===== config.mk =====
export PLATFORM = ihp-sg13g2
export DESIGN_NAME = fifo_async_read_ptr
export DESIGN_NICKNAME = d
export VERILOG_FILES = /design/src/rtl/fifo_async_pkg.sv /design/src/rtl/fifo_async_sync.sv /design/src/rtl/fifo_async_read_ptr.sv
export SDC_FILE = /design/constraint.sdc
export NUM_CORES = 1
export LEC_CHECK = 0
export ABC_AREA = 1
export BUFFER_PORTS_ARGS = -buffer_cell sg13g2_buf_2
export CAP_MARGIN = 20
export CORE_AREA = 20 20 83 86
export CTS_CLUSTER_SIZE = 6
export DETAILED_ROUTE_END_ITERATION = 6
export DIE_AREA = 0 0 103 106
export GPL_ROUTABILITY_DRIVEN = 0
export PLACE_DENSITY = 0.73
export SLEW_MARGIN = 20
export SYNTH_ARGS = -nofsm -noshare
export SYNTH_HDL_FRONTEND = slang
export SYNTH_SLANG_ARGS = --single-unit

===== constraint.sdc =====
create_clock -name clk_in -period 2.2 [get_ports clk_in]
set_clock_uncertainty 0.05 [all_clocks]
set_input_delay 0.44 -clock clk_in [delete_from_list [all_inputs] [get_ports clk_in]]
set_output_delay 0.44 -clock clk_in [all_outputs]
set_load 0.01 [all_outputs]

===== src/rtl/fifo_async_pkg.sv =====
// Shared constants and Gray-code helpers for both domains of the asynchronous FIFO.
package fifo_async_pkg;

  localparam int unsigned PTR_WIDTH_DEF   = 4;
  localparam int unsigned SYNC_STAGES_DEF = 2;
  localparam int unsigned DEPTH           = 2 ** (PTR_WIDTH_DEF - 1);

  // Helpers operate on a wide container; callers zero-extend and truncate to their width.
  localparam int unsigned GRAY_MAX_W = 32;

  // Binary to reflected Gray code.
  function automatic logic [GRAY_MAX_W-1:0] bin2gray(input logic [GRAY_MAX_W-1:0] bin);
    return bin ^ (bin >> 1);
  endfunction

  // Gray to binary: each binary bit is the XOR of all Gray bits at or above it.
  function automatic logic [GRAY_MAX_W-1:0] gray2bin(input logic [GRAY_MAX_W-1:0] gray);
    logic [GRAY_MAX_W-1:0] bin;
    bin = gray;
    bin = bin ^ (bin >> 1);
    bin = bin ^ (bin >> 2);
    bin = bin ^ (bin >> 4);
    bin = bin ^ (bin >> 8);
    bin = bin ^ (bin >> 16);
    return bin;
  endfunction

endpackage


===== src/rtl/fifo_async_sync.sv =====
// N-stage flop synchronizer for a Gray-coded pointer crossing into clk_in.
module fifo_async_sync #(
  parameter int unsigned WIDTH  = 4,
  parameter int unsigned STAGES = 2
) (
  input  logic             clk_in,
  input  logic             nrst_in,
  input  logic [WIDTH-1:0] d_in,
  output logic [WIDTH-1:0] q_out
);

  logic [STAGES-1:0][WIDTH-1:0] sync_q;

  // Shift the asynchronous value through the flop chain.
  always_ff @(posedge clk_in or negedge nrst_in) begin
    if (!nrst_in) begin
      sync_q <= '0;
    end else begin
      sync_q <= {sync_q[STAGES-2:0], d_in};
    end
  end

  assign q_out = sync_q[STAGES-1];

endmodule


===== src/rtl/fifo_async_read_ptr.sv =====
// Read-domain pointer and flag logic for the asynchronous FIFO.
// Optional sticky underflow flag: define FIFO_ASYNC_RD_UNDERFLOW_EN.
module fifo_async_read_ptr
  import fifo_async_pkg::*;
#(
  parameter int unsigned PTR_WIDTH       = PTR_WIDTH_DEF,
  parameter int unsigned SYNC_STAGES     = SYNC_STAGES_DEF,
  parameter int unsigned ALMOST_EMPTY_TH = 1
) (
  input  logic                 clk_in,
  input  logic                 nrst_in,
  input  logic                 read_in,
  input  logic [PTR_WIDTH-1:0] wptr_g_async_in,
  output logic [PTR_WIDTH-2:0] raddr_out,
  output logic [PTR_WIDTH-1:0] rptr_b_out,
  output logic [PTR_WIDTH-1:0] rptr_g_out,
  output logic                 empty_out,
  output logic                 almost_empty_out,
  output logic [PTR_WIDTH-1:0] rd_level_out
`ifdef FIFO_ASYNC_RD_UNDERFLOW_EN
  ,
  output logic                 underflow_out
`endif
);

  logic [PTR_WIDTH-1:0] wptr_g_sync;
  logic [PTR_WIDTH-1:0] wptr_b_sync;
  logic                 accept;
  logic [PTR_WIDTH-1:0] rptr_b_next;
  logic [PTR_WIDTH-1:0] rptr_g_next;
  logic [PTR_WIDTH-1:0] level_next;

  fifo_async_sync #(
    .WIDTH  (PTR_WIDTH),
    .STAGES (SYNC_STAGES)
  ) u_wptr_sync (
    .clk_in  (clk_in),
    .nrst_in (nrst_in),
    .d_in    (wptr_g_async_in),
    .q_out   (wptr_g_sync)
  );

  // Next pointers and flags, computed from the post-accept pointer so flags need no extra cycle.
  always_comb begin
    wptr_b_sync = PTR_WIDTH'(gray2bin(GRAY_MAX_W'(wptr_g_sync)));
    accept      = read_in & ~empty_out;
    rptr_b_next = rptr_b_out + PTR_WIDTH'(accept);
    rptr_g_next = PTR_WIDTH'(bin2gray(GRAY_MAX_W'(rptr_b_next)));
    level_next  = wptr_b_sync - rptr_b_next;
  end

  // Pointer, flag and level registers.
  always_ff @(posedge clk_in or negedge nrst_in) begin
    if (!nrst_in) begin
      rptr_b_out       <= '0;
      rptr_g_out       <= '0;
      empty_out        <= 1'b1;
      almost_empty_out <= 1'b1;
      rd_level_out     <= '0;
    end else begin
      rptr_b_out       <= rptr_b_next;
      rptr_g_out       <= rptr_g_next;
      empty_out        <= (rptr_g_next == wptr_g_sync);
      almost_empty_out <= (32'(level_next) <= ALMOST_EMPTY_TH);
      rd_level_out     <= level_next;
    end
  end

  assign raddr_out = rptr_b_out[PTR_WIDTH-2:0];

`ifdef FIFO_ASYNC_RD_UNDERFLOW_EN
  // Sticky flag for reads attempted while empty; only reset clears it.
  always_ff @(posedge clk_in or negedge nrst_in) begin
    if (!nrst_in) begin
      underflow_out <= 1'b0;
    end else if (read_in && empty_out) begin
      underflow_out <= 1'b1;
    end
  end
`endif

endmodule


==> flow_metrics.env, run 1 <==
export IMPL_slew_viol_final=0
export IMPL_numCtsBuffers=5
export IMPL_antenna_found_initial=0
export IMPL_worstPathArrival_ps=1470
export IMPL_place_ws_ps=554.0
export IMPL_dp_cells=109
export IMPL_dr_pass1_iters=4
export IMPL_drv_fanout=0
export IMPL_setup_slack_ps=750.6
export IMPL_r2r_start="rptr_b_out[0]"
export IMPL_cts_hold_buf=0
export IMPL_worstRegToRegCells=10
export IMPL_hold_viol_final=0
export IMPL_synth_fp_nets=95
export IMPL_fin_cells=117
export IMPL_yosysWarnings=1
export IMPL_maxCapViolations=0
export IMPL_critPathBufInv=1
export IMPL_drc=0
export IMPL_final_nets=123
export IMPL_coreArea_um2=3774
export IMPL_cts_setup_buffers=0
export IMPL_required_ps=2230
export IMPL_postRouteAntennaNets=0
export IMPL_finalCritPeriodShare_pct=65.88
export IMPL_dp_hpwl_mm=1.888
export IMPL_ys_types=15
export IMPL_clock_sinks=21
export IMPL_die_area_um2=10920
export IMPL_synth_top_area_share_pct=63.00
export IMPL_r2r_setup_slack_ps=830
export IMPL_die_height_um=106
export IMPL_antenna_cells=0
export IMPL_grt_max_degree=9
export IMPL_synth_commonest_cells="dfrbpq_1 (21), nand2_1 (15), inv_1 (13)"
export IMPL_io_buffers=23
export IMPL_synth_cells=88
export IMPL_metal3_wirelength_mm=1.013
export IMPL_synth_area_um2=1633
export IMPL_cp_slowest_stage_delay_ps=250
export IMPL_start_util_pct=43.27
export IMPL_crit_end="almost_empty_out"
export IMPL_finalWirelength_mm=2.359
export IMPL_design_power_total_mw=1.308
export IMPL_crit_chain="buf_2 > nand3_1 > xnor2_1 > xnor2_1 > nand2_2 > nand2_2 > nand2_1 > nand2_1 > nand2_1 > nand2_2 > a21oi_1"
export IMPL_cts_resized_gates=0
export IMPL_yosysTopAreaCell="dfrbpq_1"
export IMPL_cp_depth=11
export IMPL_clk_path_buf_depth=2
export IMPL_viasPerCell=5.009
export IMPL_grt_ovfl_total=0
export IMPL_yosys_cell_count_top_type="dfrbpq_1"
export IMPL_post_dp_cell_area_um2=1829
export IMPL_synth_area_leaders="dfrbpq_1 (63%), xnor2_1 (9.8%), nand2_1 (6.7%)"
export IMPL_ys_seq_area_share_pct=63.00
export IMPL_dr_total_vias=586
export IMPL_status="finished, final reports clean"
export IMPL_tap_cells=0
export IMPL_dieWidth_um=103
export IMPL_p_leak_nw=126.9
export IMPL_powerDensity_nw_per_um2=692.1
export IMPL_period_needed_ps=1449
export IMPL_insertion_delay_ps=190
export IMPL_critical_path_class="primary input to flop"
export IMPL_setup_tns_ps=0
export IMPL_wl_metal4_um=32
export IMPL_cpMaxStageDelayCell="xnor2_1"
export IMPL_tightest_slew_ps=255.9
export IMPL_r2r_end="almost_empty_out"
export IMPL_drtIter0Drc=62
export IMPL_syn2layout_area_growth_pct=15.78
export IMPL_grt_pass1_wl_mm=4.010
export IMPL_top_layer="Metal4"
export IMPL_irDropWorstVdd_uv=3029
export IMPL_metal2_length_mm=1.314
export IMPL_endpoint_kind="flop"
export IMPL_root_buffer="buf_2"
export IMPL_cp_max_fo=6
export IMPL_grt_pass1_vias=647
export IMPL_track_usage_pct=3.564
export IMPL_finalSetupViolations=0
export IMPL_synth_seq_cells=21
export IMPL_drive_above_1_share_pct=29.91
export IMPL_crit_start="read_in"
export IMPL_avgSynthCellArea_um2=18.56
export IMPL_slew_headroom_pct=89.79
export IMPL_crit_family="simple AND/OR/NAND/NOR gates"
export IMPL_rsz0062_at_grt="false"
export IMPL_rows=16
export IMPL_clk_pin_slew_ps=60
export IMPL_io_pins=24
export IMPL_cts_tree="done"
export IMPL_synth_ff_type="dfrbpq_1"
export IMPL_fin_area_um2=1891
export IMPL_critPathLaunchType="primary input"
export IMPL_htreeDepth=2
export IMPL_wire_per_inst_um=20.16
export IMPL_max_freq_mhz=689.9
export IMPL_hp_class="flop to flop"
-- layout by cell type (no fill, tap or decap), drive strengths merged --
master,n
nor2b,2
nand3,8
nand2,19
xor2,2
nand2b,1
o21ai,1
xnor2,11
a21oi,2
dfrbpq,21
buf,30
nor2,3
inv,16
or2,1
-- worst min-delay path by stage --
stage	start	end	slack (ps)	cells after the start
2_1_floorplan	u_wptr_sync.sync_q[0]	u_wptr_sync.q_out[0]	130	0
5_1_grt	u_wptr_sync.sync_q[3]	u_wptr_sync.q_out[3]	160	0
6_report	u_wptr_sync.sync_q[3]	u_wptr_sync.q_out[3]	150	0
4_1_cts	u_wptr_sync.sync_q[3]	u_wptr_sync.q_out[3]	150	0
3_5_place_dp	u_wptr_sync.sync_q[0]	u_wptr_sync.q_out[0]	130	0
3_3_place_gp	u_wptr_sync.sync_q[0]	u_wptr_sync.q_out[0]	130	0
-- cells by family (layout without fill, tap and decap cells) --
| family | after synthesis | in the layout | synth area share [%] |
|---|---|---|---|
| simple gates | 34 | 34 | 17.67 |
| flops | 21 | 21 | 63.00 |
| buf+inv | 17 | 46 | 6.111 |
| xor+xnor | 13 | 13 | 11.56 |
| compound gates | 3 | 3 | 1.667 |
-- power by group --
| group | switching [mW] | internal, mW |
|---|---|---|
| Combinational | 0.256 | 0.214 |
| Clock | 0.0774 | 0.0494 |
| Sequential | 0.0354 | 0.676 |
| Total | 0.369 | 0.940 |
-- through the flow --
stage | hold slack [ps] | util (%)
after floorplan | 133.6 | -
after global placement | 134.0 | 48.46
after detailed placement | 134.2 | 48.46
after CTS | 152.7 | 50.10
after global routing | 157.4 | 50.10
final | 147.1 | 50.10
-- worst reg2reg max path, stage by stage (launching register included) --
cell and delay, ps:
dfrbpq_1 220, nand3_1 120, xnor2_1 250, xnor2_1 190, nand2_2 90, nand2_2 50
nand2_1 70, nand2_1 50, nand2_1 60, nand2_2 40, a21oi_1 60
-- per-layer routing --
layer / global-route usage [%] / vias up
Metal2: 9.609 / 240
Metal4: 0 / 0
Metal5: 0 / -
Metal3: 5.300 / 8
Metal1: - / 338
-- sequential cells by signal, summed over array words and instances (netlist names) --
signal / count
almost_empty_out: 1
rptr_b_out: 4
rd_level_out: 4
u_wptr_sync.q_out: 4
rptr_g_out: 3
u_wptr_sync.sync_q: 4
empty_out: 1
-- layout make-up --
class | instances | area (um^2)
multi-input combinational | 50 | 504.4
fill | 225 | 1883
timing repair buffer | 25 | 225.0
sequential | 21 | 1029
inverter | 13 | 70.76
clock buffer | 5 | 45.36
clock inverter | 3 | 16.33
Power figures use the tool's default switching activity.
==> run 2, diff against run 1 <==
--- a/config.mk
+++ b/config.mk
@@ -5,15 +5,15 @@
 export SDC_FILE = /design/constraint.sdc
 export NUM_CORES = 1
 export LEC_CHECK = 0
-export ABC_AREA = 1
+export ABC_AREA = 0
 export BUFFER_PORTS_ARGS = -buffer_cell sg13g2_buf_2
 export CAP_MARGIN = 20
-export CORE_AREA = 20 20 83 86
+export CORE_MARGIN = 20
+export CORE_UTILIZATION = 49
 export CTS_CLUSTER_SIZE = 6
 export DETAILED_ROUTE_END_ITERATION = 6
-export DIE_AREA = 0 0 103 106
 export GPL_ROUTABILITY_DRIVEN = 0
-export PLACE_DENSITY = 0.73
+export PLACE_DENSITY = 0.82
 export SLEW_MARGIN = 20
 export SYNTH_ARGS = -nofsm -noshare
 export SYNTH_HDL_FRONTEND = slang
==> constraint.sdc (replaced) <==
create_clock -name clk_in -period 1.26 [get_ports clk_in]
set_clock_uncertainty 0.05 [all_clocks]
set_input_delay 0.252 -clock clk_in [delete_from_list [all_inputs] [get_ports clk_in]]
set_output_delay 0.252 -clock clk_in [all_outputs]
set_load 0.01 [all_outputs]
==> run 2 against run 1 <==
Effect of this change: the run now ends with setup timing unresolved; total power increased by 120%; via count increased by 85%; critical path type is now flop to flop; die area increased by 4.4%; register-to-register slack got worse by 1100 ps; clock power increased by 82%; routed wire length increased by 72%; critical path depth decreased by 3; combinational power increased to 2.8 times the previous value; hold slack got worse by 65 ps; utilization increased by 15 points.
==> flow_metrics.env, run 2 <==
export IMPL_status="finished, violations left"
export IMPL_violations="setup timing"
export IMPL_period_needed_ps=1488
export IMPL_required_ps=1290
export IMPL_avgSynthCellArea_um2=17.07
export IMPL_yosysWarnings=1
export IMPL_grt_max_degree=9
export IMPL_rows=16
export IMPL_r2r_start="u_wptr_sync.q_out[2]"
export IMPL_crit_chain="xnor2_1 > mux2_1 > a221oi_1 > buf_2 > and4_1 > nor4_2 > xor2_1 > a22oi_1"
export IMPL_r2r_end="almost_empty_out"
export IMPL_cp_max_fo=4
export IMPL_cts_hold_buf=0
export IMPL_postRouteAntennaNets=0
export IMPL_slew_viol_final=0
export IMPL_hp_class="primary input to flop"
export IMPL_antenna_cells=0
export IMPL_insertion_delay_ps=200
export IMPL_irDropWorstVdd_uv=5326
export IMPL_finalWirelength_mm=4.068
export IMPL_dieWidth_um=106.8
export IMPL_place_ws_ps=-213.9
export IMPL_synth_seq_cells=21
export IMPL_htreeDepth=2
export IMPL_metal2_length_mm=1.992
export IMPL_worstRegToRegCells=8
export IMPL_yosysTopAreaCell="dfrbpq_1"
export IMPL_drtIter0Drc=149
export IMPL_drc=0
export IMPL_synth_commonest_cells="dfrbpq_1 (21), xnor2_1 (15), nor2_1 (13)"
export IMPL_layout_cells_most_common_list="buf_2 (34), buf_1 (28), dfrbpq_1 (19), xnor2_1 (15), nor2_1 (13)"
export IMPL_synth_top_area_share_pct=47.10
export IMPL_metal3_wirelength_mm=1.609
export IMPL_powerDensity_nw_per_um2=1096
export IMPL_cpMaxStageDelayCell="mux2_1"
export IMPL_fin_cells=181
export IMPL_synth_area_um2=2185
export IMPL_holdCritStartpoint="wptr_g_async_in[1]"
export IMPL_critical_path_class="flop to flop"
export IMPL_finalSetupViolations=2
export IMPL_die_height_um=106.8
export IMPL_min_path_cells=1
export IMPL_cts_tree="done"
export IMPL_track_usage_pct=5.136
export IMPL_syn2layout_area_growth_pct=19.93
export IMPL_dr_total_vias=1086
export IMPL_ys_seq_area_share_pct=47.10
export IMPL_dp_cells=169
export IMPL_mostFrequentLayoutCell="buf_2"
export IMPL_fin_util_pct=65.40
export IMPL_numCtsBuffers=5
export IMPL_slew_headroom_pct=91.37
export IMPL_setup_slack_ps=-227.9
export IMPL_io_pins=24
export IMPL_synth_fp_nets=135
export IMPL_ys_types=27
export IMPL_clk_pin_slew_ps=70
export IMPL_yosys_cell_count_top_type="dfrbpq_1"
export IMPL_r2r_setup_slack_ps=-230
export IMPL_synth_area_leaders="dfrbpq_1 (47%), xnor2_1 (10%), nor2_1 (4.3%)"
export IMPL_drv_fanout=0
export IMPL_dr_pass1_iters=4
export IMPL_finalCritPeriodShare_pct=118.1
export IMPL_viasPerCell=6.000
export IMPL_holdPathEnd="u_wptr_sync.sync_q[1]"
export IMPL_drive_above_1_share_pct=24.31
export IMPL_wl_metal4_um=465
export IMPL_maxCapViolations=0
export IMPL_start_util_pct=54.53
export IMPL_tightest_slew_ps=216.4
export IMPL_grt_pass1_vias=960
export IMPL_final_nets=187
export IMPL_max_freq_mhz=672.1
export IMPL_endpoint_kind="flop"
export IMPL_clock_sinks=21
export IMPL_clk_path_buf_depth=2
export IMPL_tap_cells=0
export IMPL_wire_per_inst_um=22.48
export IMPL_dp_hpwl_mm=3.100
export IMPL_die_area_um2=11400
export IMPL_critPathLaunchType="flop"
export IMPL_worstPathArrival_ps=1510
export IMPL_io_buffers=23
export IMPL_coreArea_um2=4006
export IMPL_synth_ff_type="dfrbpq_1"
export IMPL_antenna_found_initial=0
export IMPL_cp_slowest_stage_delay_ps=210
export IMPL_hold_viol_final=0
export IMPL_root_buffer="buf_2"
export IMPL_p_leak_nw=102.5
export IMPL_synth_cells=128
export IMPL_grt_ovfl_total=0
export IMPL_grt_pass1_wl_mm=6.192
export IMPL_rsz0062_at_grt="true"
run 2: cell count changes after synthesis, moves of 3 or more:
| cell | previous run | this run |
|---|---|---|
| buf_1 | 4 | 7 |
| xor2_1 | 2 | 5 |
| nand3_1 | 8 | 1 |
| a221oi_1 | 0 | 4 |
| xnor2_1 | 11 | 15 |
| inv_1 | 13 | 7 |
| nand2_2 | 4 | 0 |
| nor2_1 | 3 | 13 |
| o21ai_1 | 1 | 9 |
| a21oi_1 | 2 | 8 |
| a22oi_1 | 0 | 4 |
| nand2_1 | 15 | 8 |
run 2: stage by stage:
| stage | TNS, ps | cell area, um^2 | hold slack, ps | total power [mW] |
|---|---|---|---|---|
| after global routing | -690.4 | 2620 | 47.05 | 3.037 |
| after CTS | -411.7 | 2549 | 70.22 | 2.803 |
| final | -425.8 | 2620 | 82.53 | 2.872 |
| after floorplan | -372.7 | 2185 | 133.6 | 2.164 |
| after detailed placement | -466.9 | 2475 | 137.1 | 2.551 |
| after global placement | -340.1 | 2475 | 135.4 | 2.489 |
run 2: timing repair:
item	in CTS	in global routing
gates resized for setup	3	12
pin swaps	1	5
endpoints found under the setup margin	3	3
setup buffers	1	4
run 2: worst max-delay path by stage:
stage / from / end / slack, ps / cells after the start
2_1_floorplan: u_wptr_sync.q_out[3] / almost_empty_out / -200 / 9
3_3_place_gp: u_wptr_sync.q_out[2] / almost_empty_out / -170 / 8
3_5_place_dp: u_wptr_sync.q_out[2] / almost_empty_out / -210 / 8
4_1_cts: u_wptr_sync.q_out[3] / almost_empty_out / -220 / 8
5_1_grt: u_wptr_sync.q_out[3] / almost_empty_out / -350 / 8
6_report: u_wptr_sync.q_out[2] / almost_empty_out / -230 / 8
run 2: worst max-delay path: cells and delay by family (launching register included):
kind / cells / cell delay [ps]
xor+xnor: 2 / 290
compound gates: 2 / 250
simple gates: 2 / 220
mux: 1 / 210
buf+inv: 1 / 150
flops: 1 / 200
run 2: where the power goes:
group	internal, mW	switching, mW
Clock	0.0864	0.144
Sequential	1.22	0.0932
Combinational	0.633	0.698
Total	1.94	0.935
run 2: cell type report:
| type | count | area, um^2 |
|---|---|---|
| Inverter | 7 | 38.10 |
| Clock inverter | 3 | 16.33 |
| Clock buffer | 5 | 45.36 |
| Sequential cell | 21 | 1032 |
| Multi-Input combinational cell | 87 | 997.9 |
| Timing Repair Buffer | 58 | 489.9 |
| Fill cell | 196 | 1386 |
run 2: cell families (layout without fill, tap and decap cells):
logic type	count (synthesis)	count (layout)	share of synthesized area, %
xor+xnor	20	20	13.29
compound gates	25	25	11.70
flops	21	21	47.10
simple gates	39	39	16.11
mux	3	3	3.406
buf+inv	20	73	8.389
run 2: per-layer routing:
layer	vias to the layer above	track usage, %	share of wire [%]
Metal4	0	0	11
Metal2	453	14.06	49
Metal3	84	7.342	40
Metal1	549	-	-
Metal5	-	0	0
==> run 3, diff against run 2 <==
--- a/config.mk
+++ b/config.mk
@@ -5,15 +5,15 @@
 export SDC_FILE = /design/constraint.sdc
 export NUM_CORES = 1
 export LEC_CHECK = 0
-export ABC_AREA = 0
+export ABC_AREA = 1
 export BUFFER_PORTS_ARGS = -buffer_cell sg13g2_buf_2
 export CAP_MARGIN = 20
-export CORE_MARGIN = 20
-export CORE_UTILIZATION = 49
+export CORE_AREA = 20 20 83 86
 export CTS_CLUSTER_SIZE = 6
 export DETAILED_ROUTE_END_ITERATION = 6
+export DIE_AREA = 0 0 103 106
 export GPL_ROUTABILITY_DRIVEN = 0
-export PLACE_DENSITY = 0.82
+export PLACE_DENSITY = 0.76
 export SLEW_MARGIN = 20
 export SYNTH_ARGS = -nofsm -noshare
 export SYNTH_HDL_FRONTEND = slang
==> run 3 against run 2 <==
Effect of this change: utilization down 10 points; global-route usage shrank 1.3 points; the flow still finishes with violations (setup timing); register-to-register slack gained 190 ps; worst setup slack improved by 190 ps; sequential cell count stayed put; critical path type unchanged.
==> flow_metrics.env, run 3 (synthesized netlist as in run 1, its figures left out) <==
export IMPL_finalWirelength_mm=2.682
export IMPL_max_freq_mhz=770.0
export IMPL_finalCritPeriodShare_pct=103.1
export IMPL_postRouteAntennaNets=0
export IMPL_dp_cells=122
export IMPL_drv_fanout=0
export IMPL_critPathLaunchType="flop"
export IMPL_io_buffers=23
export IMPL_dieWidth_um=103
export IMPL_cts_tree="done"
export IMPL_irDropWorstVdd_uv=6546
export IMPL_grt_pass1_vias=664
export IMPL_p_leak_nw=113.4
export IMPL_setup_slack_ps=-38.64
export IMPL_worstPathArrival_ps=1320
export IMPL_drtIter0Drc=57
export IMPL_dr_total_vias=686
export IMPL_setup_tns_ps=-50.21
export IMPL_period_needed_ps=1299
export IMPL_mostFrequentLayoutCell="buf_2"
export IMPL_clk_path_buf_depth=2
export IMPL_post_dp_cell_area_um2=1921
export IMPL_hp_class="primary input to flop"
export IMPL_root_buffer="buf_2"
export IMPL_final_nets=145
export IMPL_fin_cells=139
export IMPL_slew_headroom_pct=91.52
export IMPL_cp_max_fo=4
export IMPL_hold_viol_final=0
export IMPL_wire_per_inst_um=19.29
export IMPL_start_util_pct=43.27
export IMPL_rows=16
export IMPL_tightest_slew_ps=212.7
export IMPL_cts_hold_buf=0
export IMPL_whs_ps=89.39
export IMPL_rsz0062_at_grt="true"
export IMPL_clock_sinks=21
export IMPL_drive_above_1_share_pct=35.25
export IMPL_track_usage_pct=3.824
export IMPL_clk_pin_slew_ps=60
export IMPL_numCtsBuffers=5
export IMPL_slew_viol_final=0
export IMPL_antenna_cells=0
export IMPL_grt_max_degree=9
export IMPL_viasPerCell=4.935
export IMPL_grt_pass1_wl_mm=4.356
export IMPL_die_area_um2=10920
export IMPL_dr_pass1_iters=4
export IMPL_dp_hpwl_mm=2.070
export IMPL_insertion_delay_ps=190
export IMPL_layout_cells_most_common_list="buf_2 (31), buf_1 (21), dfrbpq_1 (18), inv_1 (16)"
export IMPL_antenna_found_initial=0
export IMPL_fin_area_um2=2092
export IMPL_finalSetupViolations=2
export IMPL_critical_path_class="flop to flop"
export IMPL_required_ps=1280
export IMPL_coreArea_um2=3774
export IMPL_drc=0
export IMPL_endpoint_kind="flop"
export IMPL_powerDensity_nw_per_um2=1210
export IMPL_syn2layout_area_growth_pct=28.11
export IMPL_io_pins=24
export IMPL_design_power_total_mw=2.530
export IMPL_grt_ovfl_total=0
export IMPL_status="finished, violations left"
export IMPL_final_fill_count=220
export IMPL_die_height_um=106
export IMPL_tap_cells=0
export IMPL_htreeDepth=2
export IMPL_violations="setup timing"
export IMPL_maxCapViolations=0
## run 3: cell types whose count changed in the layout (fill, tap and decap cells not counted), sizes merged, moves of 6 or more
cell,change
nand2,+11
buf,-11
inv,+6
nand3,+7
o21ai,-8
nor2,-10
a21oi,-6
## run 3: per-layer routing
| metal | routed length (um) | GRT usage [%] | part of all wire, % |
|---|---|---|---|
| Metal2 | 1550 | 10.76 | 58 |
| Metal3 | 1101 | 5.365 | 41 |
| Metal4 | 29 | 0 | 1.1 |
| Metal5 | 0 | 0 | 0 |
## run 3: worst max-delay path, cell delays in order (launching register included)
cell and delay [ps]:
dfrbpq_1 190, nand3_1 130, buf_1 100, nor2_2 80
nand2_2 70, nor2b_2 100, xnor2_1 150, xor2_1 180
nor2_1 60, a21oi_1 70
## run 3: final cells by class
| class | count | area (um^2) | share of cell area, % |
|---|---|---|---|
| flip-flops and latches | 21 | 1034 | 49.44 |
| multi-input cells | 50 | 537.1 | 25.67 |
| repair buffers | 47 | 388.3 | 18.56 |
| inverters | 13 | 70.76 | 3.382 |
| clock buffers | 5 | 45.36 | 2.168 |
| clock inverters | 3 | 16.33 | 0.7806 |
## run 3: path summary, 6_finish.rpt
| kind | startpoint | end | slack (ps) | cells past startpoint |
|---|---|---|---|---|
| worst max-delay path | empty_out | almost_empty_out | -40 | 9 |
| worst min register to register | u_wptr_sync.sync_q[2] | u_wptr_sync.q_out[2] | 150 | 0 |
| worst max register to register | empty_out | almost_empty_out | -40 | 9 |
| min in group asynchronous | nrst_in | rptr_g_out[2] | 230 | 1 |
| max in group asynchronous | nrst_in | rd_level_out[0] | 650 | 2 |
| worst min-delay path | wptr_g_async_in[0] | u_wptr_sync.sync_q[0] | 90 | 1 |
## run 3: timing repair
item | 4_1_cts | 5_1_grt
endpoints found under the setup margin | 4 | 5
pin swaps | 7 | 7
resized for setup | 3 | 11
setup buffers | 5 | 4
## run 3: report_power, final
group | total [mW] | internal (mW) | switching (mW)
logic | 1.06 | 0.511 | 0.553
clock network | 0.221 | 0.0862 | 0.134
registers | 1.25 | 1.19 | 0.0587
total | 2.53 | 1.78 | 0.746
## run 3: stage by stage
step / util, % / setup WS, ps
6_report: 55.43 / -38.64
5_1_grt: 55.43 / -97.24
4_1_cts: 53.85 / -18.50
3_5_place_dp: 50.91 / -165.1
3_3_place_gp: 50.91 / -132.5
2_1_floorplan: - / 15.50
